### src/rtl/uart_trx_if.sv
// Bus-side handshake bundle of uart_trx: TX payload valid/ready plus the RX result
// registers. master = register block, slave = UART core.
interface uart_trx_if #(
  parameter int DATA_W = 8
);
  logic [DATA_W-1:0] tx_data_i;
  logic              tx_valid_i;
  logic              tx_ready_o;
  logic              tx_done_o;
  logic [DATA_W-1:0] rx_data_o;
  logic              rx_valid_o;
  logic              rx_parity_err_o;
  logic              rx_frame_err_o;

  modport master (
    output tx_data_i, tx_valid_i,
    input  tx_ready_o, tx_done_o, rx_data_o, rx_valid_o, rx_parity_err_o, rx_frame_err_o
  );

  modport slave (
    input  tx_data_i, tx_valid_i,
    output tx_ready_o, tx_done_o, rx_data_o, rx_valid_o, rx_parity_err_o, rx_frame_err_o
  );
endinterface

### src/rtl/uart_trx.sv
// Full-duplex UART: shared x16 baud tick, TX frame FSM with valid/ready accept,
// RX frame FSM with 2-flop synchroniser, mid-bit sampling and parity/framing flags.
module uart_trx #(
  parameter int BAUDRATE_CNT_WIDTH = 16,
  parameter int DATA_W             = 8
) (
  input  logic                          clk_i,
  input  logic                          rst_i,
  input  logic                          rx_en_i,
  input  logic                          tx_en_i,
  input  logic                          parity_en_i,
  input  logic                          parity_odd_i,
  input  logic                          stop2_i,
  input  logic [BAUDRATE_CNT_WIDTH-1:0] bauds_lim_i,
  input  logic                          rx_i,
  output logic                          tx_o,
  uart_trx_if.slave                     bus
);

  typedef enum logic [2:0] {
    S_IDLE,
    S_START,
    S_DATA,
    S_PARITY,
    S_STOP
  } state_e;

  localparam logic [3:0] LAST_BIT = 4'(DATA_W - 1);

  // ---------------------------------------------------------------- baud tick
  logic [BAUDRATE_CNT_WIDTH-1:0] baud_cnt;
  logic                          baud_run;
  logic                          tick;

  assign baud_run = tx_en_i || rx_en_i;
  assign tick     = baud_run && (baud_cnt == bauds_lim_i);

  // NOTE: all sequential state uses non-blocking assignments so every flop
  // samples the pre-edge value regardless of block ordering.
  always_ff @(posedge clk_i) begin
    if (rst_i)         baud_cnt <= '0;
    else if (tick)     baud_cnt <= '0;
    else if (baud_run) baud_cnt <= baud_cnt + 1'b1;
  end

  // ---------------------------------------------------------------- transmitter
  state_e            tx_state, tx_next;
  logic [3:0]        tx_tick_cnt;
  logic [3:0]        tx_bit_cnt;
  logic [DATA_W-1:0] tx_shift;
  logic              tx_par_bit;
  logic              tx_par_en;
  logic              tx_stop2;
  logic              tx_done_q;
  logic              tx_accept;
  logic              tx_bit_end;
  logic              tx_exit;

  // Reset gates ready combinationally so no accept can slip in while rst_i is high.
  assign bus.tx_ready_o = (tx_state == S_IDLE) && tx_en_i && !rst_i;
  assign bus.tx_done_o  = tx_done_q;
  assign tx_accept      = bus.tx_valid_i && bus.tx_ready_o;
  assign tx_bit_end     = tick && (tx_tick_cnt == 4'd15);

  always_ff @(posedge clk_i) begin
    if (rst_i) tx_state <= S_IDLE;
    else       tx_state <= tx_next;
  end

  // NOTE: every output of this block gets a default first, so no path through
  // the case statement can leave a signal unassigned and infer a latch.
  always_comb begin
    tx_next = tx_state;
    tx_exit = 1'b0;
    tx_o    = 1'b1;
    unique case (tx_state)
      S_IDLE:   if (tx_accept) tx_next = S_START;
      S_START: begin
        tx_o = 1'b0;
        if (tx_bit_end) tx_next = S_DATA;
      end
      S_DATA: begin
        tx_o = tx_shift[0];
        if (tx_bit_end && (tx_bit_cnt == LAST_BIT))
          tx_next = tx_par_en ? S_PARITY : S_STOP;
      end
      S_PARITY: begin
        tx_o = tx_par_bit;
        if (tx_bit_end) tx_next = S_STOP;
      end
      S_STOP: begin
        if (tx_bit_end && (!tx_stop2 || (tx_bit_cnt == 4'd1))) begin
          tx_next = S_IDLE;
          tx_exit = 1'b1;
        end
      end
      default: tx_next = S_IDLE;
    endcase
  end

  always_ff @(posedge clk_i) begin
    if (rst_i) begin
      tx_tick_cnt <= '0;
      tx_bit_cnt  <= '0;
      tx_shift    <= '0;
      tx_par_bit  <= 1'b0;
      tx_par_en   <= 1'b0;
      tx_stop2    <= 1'b0;
      tx_done_q   <= 1'b0;
    end else begin
      tx_done_q <= tx_exit;
      if (tx_accept) begin
        tx_shift   <= bus.tx_data_i;
        tx_par_bit <= (^bus.tx_data_i) ^ parity_odd_i;
        tx_par_en  <= parity_en_i;
        tx_stop2   <= stop2_i;
      end
      // Counters restart on every state entry; within a state the tick counter
      // wraps every 16 ticks and the bit counter tracks data / stop bits.
      if (tx_next != tx_state) begin
        tx_tick_cnt <= '0;
        tx_bit_cnt  <= '0;
      end else if (tick) begin
        tx_tick_cnt <= tx_tick_cnt + 1'b1;
        if (tx_tick_cnt == 4'd15) begin
          tx_bit_cnt <= tx_bit_cnt + 1'b1;
          if (tx_state == S_DATA) tx_shift <= tx_shift >> 1;
        end
      end
    end
  end

  // ---------------------------------------------------------------- receiver
  logic [1:0]        rx_sync;
  logic              rx_s;
  state_e            rx_state, rx_next;
  logic [3:0]        rx_tick_cnt;
  logic [3:0]        rx_bit_cnt;
  logic [DATA_W-1:0] rx_shift;
  logic              rx_perr_pend;
  logic              rx_mid;
  logic              rx_commit;
  logic [DATA_W-1:0] rx_data_q;
  logic              rx_valid_q;
  logic              rx_perr_q;
  logic              rx_ferr_q;

  assign rx_s                = rx_sync[1];
  // START ends at its own mid-bit, so later bits are sampled 16 ticks apart.
  assign rx_mid              = tick && (rx_tick_cnt == 4'd15);
  assign bus.rx_data_o       = rx_data_q;
  assign bus.rx_valid_o      = rx_valid_q;
  assign bus.rx_parity_err_o = rx_perr_q;
  assign bus.rx_frame_err_o  = rx_ferr_q;

  always_ff @(posedge clk_i) begin
    if (rst_i) begin
      rx_sync  <= 2'b11;
      rx_state <= S_IDLE;
    end else begin
      rx_sync  <= {rx_sync[0], rx_i};
      rx_state <= rx_next;
    end
  end

  always_comb begin
    rx_next   = rx_state;
    rx_commit = 1'b0;
    unique case (rx_state)
      S_IDLE:   if (tick && !rx_s) rx_next = S_START;
      S_START:  if (tick && (rx_tick_cnt == 4'd7)) rx_next = rx_s ? S_IDLE : S_DATA;
      S_DATA:   if (rx_mid && (rx_bit_cnt == LAST_BIT))
                  rx_next = parity_en_i ? S_PARITY : S_STOP;
      S_PARITY: if (rx_mid) rx_next = S_STOP;
      S_STOP: begin
        if (rx_mid) begin
          rx_next   = S_IDLE;
          rx_commit = 1'b1;
        end
      end
      default:  rx_next = S_IDLE;
    endcase
    if (!rx_en_i) begin
      rx_next   = S_IDLE;
      rx_commit = 1'b0;
    end
  end

  always_ff @(posedge clk_i) begin
    if (rst_i) begin
      rx_tick_cnt  <= '0;
      rx_bit_cnt   <= '0;
      rx_shift     <= '0;
      rx_perr_pend <= 1'b0;
      rx_data_q    <= '0;
      rx_valid_q   <= 1'b0;
      rx_perr_q    <= 1'b0;
      rx_ferr_q    <= 1'b0;
    end else begin
      rx_valid_q <= rx_commit;
      if (rx_next != rx_state) begin
        rx_tick_cnt <= '0;
        rx_bit_cnt  <= '0;
      end else if (tick) begin
        rx_tick_cnt <= rx_tick_cnt + 1'b1;
        if (rx_tick_cnt == 4'd15) rx_bit_cnt <= rx_bit_cnt + 1'b1;
      end
      if ((rx_state == S_DATA) && rx_mid) rx_shift <= {rx_s, rx_shift[DATA_W-1:1]};
      if (rx_state == S_IDLE) rx_perr_pend <= 1'b0;
      else if ((rx_state == S_PARITY) && rx_mid)
        rx_perr_pend <= rx_s ^ (^rx_shift) ^ parity_odd_i;
      if (rx_commit) begin
        rx_data_q <= rx_shift;
        rx_perr_q <= rx_perr_pend;
        rx_ferr_q <= !rx_s;
      end
    end
  end

endmodule

### src/flat_wrapper.sv
// flat-port wrapper written by rule: the top's interface ports become plain ports
module uart_trx_flat 
#(
  parameter int BAUDRATE_CNT_WIDTH = 16,
  parameter int DATA_W             = 8
)
  (clk_i, rst_i, rx_en_i, tx_en_i, parity_en_i, parity_odd_i, stop2_i, bauds_lim_i, rx_i, tx_o, bus_tx_data_i, bus_tx_valid_i, bus_tx_ready_o, bus_tx_done_o, bus_rx_data_o, bus_rx_valid_o, bus_rx_parity_err_o, bus_rx_frame_err_o);
  uart_trx_if #(.DATA_W(DATA_W)) bus_i ();
  input  logic clk_i;
  input  logic rst_i;
  input  logic rx_en_i;
  input  logic tx_en_i;
  input  logic parity_en_i;
  input  logic parity_odd_i;
  input  logic stop2_i;
  input  logic [BAUDRATE_CNT_WIDTH-1:0] bauds_lim_i;
  input  logic rx_i;
  output logic tx_o;
  input wire logic [$bits(bus_i.tx_data_i)-1:0] bus_tx_data_i;
  input wire logic [$bits(bus_i.tx_valid_i)-1:0] bus_tx_valid_i;
  output wire logic [$bits(bus_i.tx_ready_o)-1:0] bus_tx_ready_o;
  output wire logic [$bits(bus_i.tx_done_o)-1:0] bus_tx_done_o;
  output wire logic [$bits(bus_i.rx_data_o)-1:0] bus_rx_data_o;
  output wire logic [$bits(bus_i.rx_valid_o)-1:0] bus_rx_valid_o;
  output wire logic [$bits(bus_i.rx_parity_err_o)-1:0] bus_rx_parity_err_o;
  output wire logic [$bits(bus_i.rx_frame_err_o)-1:0] bus_rx_frame_err_o;
  assign bus_i.tx_data_i = bus_tx_data_i;
  assign bus_i.tx_valid_i = bus_tx_valid_i;
  assign bus_tx_ready_o = bus_i.tx_ready_o;
  assign bus_tx_done_o = bus_i.tx_done_o;
  assign bus_rx_data_o = bus_i.rx_data_o;
  assign bus_rx_valid_o = bus_i.rx_valid_o;
  assign bus_rx_parity_err_o = bus_i.rx_parity_err_o;
  assign bus_rx_frame_err_o = bus_i.rx_frame_err_o;
  uart_trx #(.BAUDRATE_CNT_WIDTH(BAUDRATE_CNT_WIDTH), .DATA_W(DATA_W)) u_core (.clk_i(clk_i), .rst_i(rst_i), .rx_en_i(rx_en_i), .tx_en_i(tx_en_i), .parity_en_i(parity_en_i), .parity_odd_i(parity_odd_i), .stop2_i(stop2_i), .bauds_lim_i(bauds_lim_i), .rx_i(rx_i), .tx_o(tx_o), .bus(bus_i));
endmodule
### config.mk
export PLATFORM = ihp-sg13g2
export DESIGN_NAME = uart_trx_flat
export DESIGN_NICKNAME = d
export VERILOG_FILES = /design/src/rtl/uart_trx_if.sv /design/src/rtl/uart_trx.sv /design/src/flat_wrapper.sv
export SDC_FILE = /design/constraint.sdc
export NUM_CORES = 1
export LEC_CHECK = 0
export BUFFER_PORTS_ARGS = -buffer_cell sg13g2_buf_2
export CAP_MARGIN = 5
export CELL_PAD_IN_SITES_DETAIL_PLACEMENT = 0
export CELL_PAD_IN_SITES_GLOBAL_PLACEMENT = 1
export CORE_UTILIZATION = 48
export DETAILED_ROUTE_END_ITERATION = 8
export GPL_TIMING_DRIVEN = 0
export PLACE_DENSITY_LB_ADDON = 0.1
export REMOVE_ABC_BUFFERS = 1
export SLEW_MARGIN = 40
export SYNTH_ARGS = -nofsm -noshare
export SYNTH_HDL_FRONTEND = slang
export SYNTH_SLANG_ARGS = --single-unit
### constraint.sdc
create_clock -name clk_i -period 1.82 [get_ports clk_i]
set_clock_uncertainty 0.2 [all_clocks]
set_input_delay 0.182 -clock clk_i [delete_from_list [all_inputs] [get_ports clk_i]]
set_output_delay 0.182 -clock clk_i [all_outputs]
set_load 0.03 [all_outputs]
Word-level counts from Yosys, hierarchy flattened:

Cells that the tools add are included.

* eq/ne operators: 17
* add/sub/neg operators: 5
* bitwise logic cells: 4
* reductions and logical operators: 29
* multiplexer cells: 26

Operators with widths (count)
* two-way mux 8 bit: 5
* two-way mux 3 bit: 13
* case mux 3 bit (5 select lines): 2
* adder 16 x 1 -> 16 bit, second input constant: 1
* adder 4 x 1 -> 4 bit, second input constant: 4
* equality test 16 bit: 1
* parity 8 bit: 2
* logical AND 1 bit: 13
* equality test 3 x 2 -> 1 bit, second input constant: 4
* equality test 4 x 3 -> 1 bit, second input constant: 3
* OR reduction 2 bit: 5
* equality test 4 bit, second input constant: 2
* equality test 3 x 1 -> 1 bit, second input constant: 2
* equality test 3 bit, second input constant: 2
* logical NOT 3 bit: 2
* != test 3 bit: 2
* equality test 4 x 1 -> 1 bit, second input constant: 1
* two-way mux 1 bit: 4
* AND reduction 2 bit: 2
* logical NOT 1 bit: 3
* case mux 1 bit (3 select lines): 1
* bitwise XOR 1 bit: 3
* logical OR 1 bit: 2
* two-way mux 2 bit: 1
* NOT 1 bit: 1

* logic and storage cells: 100
* output and inout port bits: 14
* register bits: 72
* input port bits: 33

Depth between registers and ports, before layout:

* depth in word-level cells: 9
* mapped depth: 10
* gate-level depth less buffers: 6

Worst setup path before layout:

Ideal clock, no wire load.

* kind: reg2reg
* start: register u_core.baud_cnt[7]
* end: register u_core.rx_shift[6]
* path buffers: 2
* library setup time: 0.130 ns
* arrival: 1.245 ns
* data required time: 1.490 ns
* setup slack: 0.244 ns
* clock period less this slack: 1.576 ns
* cell stages (with the launch flop): 9
* cell sequence: dfrbpq_1 xor2_1 nor4_2 nand4_1 buf_4 nor4_2 buf_8 nand2b_1 a21oi_2

* longest elaborated chain between the ends: 4

RTL lines
* start: declaration: line uart_trx.sv:31 `logic [BAUDRATE_CNT_WIDTH-1:0] baud_cnt;`
* start signal: assignment: line uart_trx.sv:43 `else if (baud_run) baud_cnt <= baud_cnt + 1'b1;`
* equality test 16 bit: line uart_trx.sv:36 `assign tick = baud_run && (baud_cnt == bauds_lim_i);`
* logical AND 1 bit: line uart_trx.sv:36
* logical AND 1 bit: line uart_trx.sv:150 `assign rx_mid = tick && (rx_tick_cnt == 4'd15);`
* logical AND 1 bit: line uart_trx.sv:208 `if ((rx_state == S_DATA) && rx_mid) rx_shift <= {rx_s, rx_shift[DATA_W-1:1]};`
* end signal: assignment: line uart_trx.sv:208
* end: declaration: line uart_trx.sv:139 `logic [DATA_W-1:0] rx_shift;`

No other way between the ends.
A chain may end at the register's enable or synchronous reset.

Worst setup path after layout:

* start: register u_core.baud_cnt[13]
* end: register u_core.baud_cnt[13]

* longest elaborated chain between the ends: 3
* elaborated cells between the ends (all ways): 4
* classes of those cells: add/sub: 1; eq/ne: 1; reduce/logical: 2

RTL lines
* branches (longest 3 deep; another with adder 16 x 1 -> 16 bit)

Parallel ways; which one is timed is not known.

==> metrics <==
remaining antenna violation count 0; crit share post-route 0.987; tap cells 0; clock sinks 72; # rows 32; final instance area about 9600 sq um; WHS about 0.0040 ns; commonest non-fill, non-tap cell in the layout tiehi; area grow syn2layout 26.2%; Leak 398 nW; crit start category register; share of cells above drive strength 1 0.186; drt first pass iters 4; clk slew on worst S/H paths 0.03 ns; Synth Register Bits 72; Setup CP Type register to register; wl on Metal2 between 7000 and 8000 um; CP endpoint kind register; area leader, netlist dfrbpq_1; # diodes 0; relative slew slack 0.847; Syn. warnings 1; largest net degree at the start of global routing 17; final net count 679; Post-synth top flop dfrbpq_1; CP max FO 4; vias 3606; die height between 150 and 200 um; VDD IR max roughly 6.7 mV; DR WL Metal3 roughly 6000 um; initial antenna violation count 0; post-synth design cell area approximately 7600 sq um; DRC 0; max_cap viols 0; Final setup viols 0; GR Overflow Total 0; Clock Tree Root buf_4; I/O Buffers 46; pre-CTS setup slack -0.574 ns; Netlist cell types 34; routed len/inst 22.0 um; Die W 161 um; critical path arrival approximately 1.8 ns; Worst-Skew Late Latency roughly 0.33 ns; Vias per Instance approximately 5.5; initial DRC count 215; total track usage 0.0760; max-fanout violation count 1; CTS tree done; post-synth top area share 0.465; failing checks fanout limit; I/O pins 47; final worst slack around 0.024 ns; setup TNS 0 ns; min cycle time layout about 1.8 ns; worst hold path type input pin to register; global-route wire length before repair 22500 um; Die ar. roughly 26000 sq um; effective utilization at floorplan 0.500; register area share after synthesis 0.465; Tightest Pin Transition around 0.38 ns; TritonCTS buffer count 17; fmax 0.557 GHz; Clock H-tree levels 4; Crit path required time approximately 1.8 ns; Routability Congestion between 0.4 and 0.5; largest cells by area after synthesis dfrbpq_1, xor2_1, nor2_1; most frequent cells in the layout tiehi, dfrbpq_1, buf_2; power per cell area between 300 and 400 nW/um^2; Metal4 WL just over 600 um; max-slew violations 0; Hold Vio Cnt, Final 0; Post-DP Area around 8400 sq um; status finished with violations; Post-Synthesis Cells 458; vias in the first global route 3612; routed wire length between 10000 and 15000 um; Mean Syn Cell Area 16.6 sq um; Clock Path Buffers 2; DPL Wire Length slightly above 10000 um; core area between 15000 and 20000 sq um
[repair_timing]
item / 4_1_cts / 5_1_grt
endpoints found under the hold margin: 20 / 0
gates resized for setup: 18 / 20
hold buffers: 16 / 0
pin swaps: 10 / 10
setup endpoints to repair: 59 / 47
setup buffers: 15 / 27
[cell usage after synthesis (7+ instances only)]
library cell  count
dfrbpq_1         72
nor2_1           49
xor2_1           27
xnor2_1          23
nand2_1          21
nand3_1          20
nor2b_1          20
o21ai_1          20
a221oi_1         18
a21oi_1          17
inv_1            17
nand2b_1         17
nor3_1           16
and2_1           15
buf_1            15
mux2_1           13
nand4_1          10
a21oi_2           9
nand2_2           9
buf_2             7
or2_1             7
[power breakdown]
part	switching (W)	internal, W
Combinational	0.0000979	0.0000887
Sequential	0.00000879	0.00216
Clock	0.000453	0.000675
Total	0.000560	0.00292
[path summary, 6_finish.rpt]
kind / depth (start not counted) / to / startpoint / slack (ns)
max: 19 / u_core.baud_cnt[13]$_SDFFE_PP0P_ / u_core.baud_cnt[13]$_SDFFE_PP0P_ / 0.02
min: 3 / u_core.bus.tx_done_o$_SDFF_PP0_ / rst_i / 0.004
max reg2reg: 19 / u_core.baud_cnt[13]$_SDFFE_PP0P_ / u_core.baud_cnt[13]$_SDFFE_PP0P_ / 0.02
min reg2reg: 1 / u_core.rx_sync[1]$_SDFF_PP1_ / u_core.rx_sync[0]$_SDFF_PP1_ / 0.08
[final cells by class]
type	count	area, sq um
clock buffer	17	392
clock inverter	8	43.5
fill	794	5590
inverter	17	92.5
multi-input combinational	337	3670
sequential	72	3530
tie	72	523
timing repair buffer	129	1310
[worst max-delay path, stage by stage (launching register included)]
cell and delay [ns]:
dfrbpq_2 0.21, buf_1 0.08, buf_1 0.07, buf_1 0.06, buf_1 0.06, buf_1 0.07
buf_1 0.06, buf_1 0.07, buf_1 0.07, buf_1 0.07, buf_1 0.07, buf_1 0.07
buf_1 0.06, buf_1 0.06, buf_1 0.06, buf_1 0.08, buf_1 0.07, buf_1 0.07
xnor2_1 0.09, nor2_1 0.04
[layer usage]
| layer | track usage | vias up | part of all wire |
|---|---|---|---|
| Metal1 | - | 1930 | - |
| Metal2 | 0.196 | 1582 | 0.54 |
| Metal3 | 0.116 | 94 | 0.42 |
| Metal4 | 0.00123 | 0 | 0.042 |
| Metal5 | 0 | - | 0 |
[kinds of logic (layout without fill, tap and decap cells)]
group                  Yosys count  in the layout  share of synthesized area
AND/OR/NAND/NOR                207            207                      0.249
flip-flops                      72             72                      0.465
AO/OA/AOI/OAI                   67             67                      0.101
XOR/XNOR                        50             50                     0.0957
buffers and inverters           48            171                     0.0570
multiplexers                    13             13                     0.0311
other                            1             72                   0.000957
[sequential cells by signal (all words and copies together) (netlist names)]
name / count
u_core.tx_stop2: 1
u_core.rx_state: 3
u_core.tx_bit_cnt: 4
u_core.rx_sync: 2
u_core.rx_perr_pend: 1
u_core.rx_shift: 8
u_core.bus.rx_valid_o: 1
u_core.tx_par_en: 1
u_core.bus.rx_parity_err_o: 1
u_core.baud_cnt: 16
u_core.bus.rx_data_o: 8
u_core.rx_tick_cnt: 4
u_core.tx_shift: 8
u_core.bus.rx_frame_err_o: 1
u_core.rx_bit_cnt: 4
u_core.bus.tx_done_o: 1
u_core.tx_par_bit: 1
u_core.tx_tick_cnt: 4
u_core.tx_state: 3
[through the flow]
step	total power (W)	utilization	cells
final	0.00348	0.631	652
after global placement	0.00233	0.539	544
after CTS	0.00350	0.610	625
after detailed placement	0.00234	0.551	569
after floorplan	0.00228	-	498
after global routing	0.00361	0.631	652
Power figures use the tool's default switching activity.
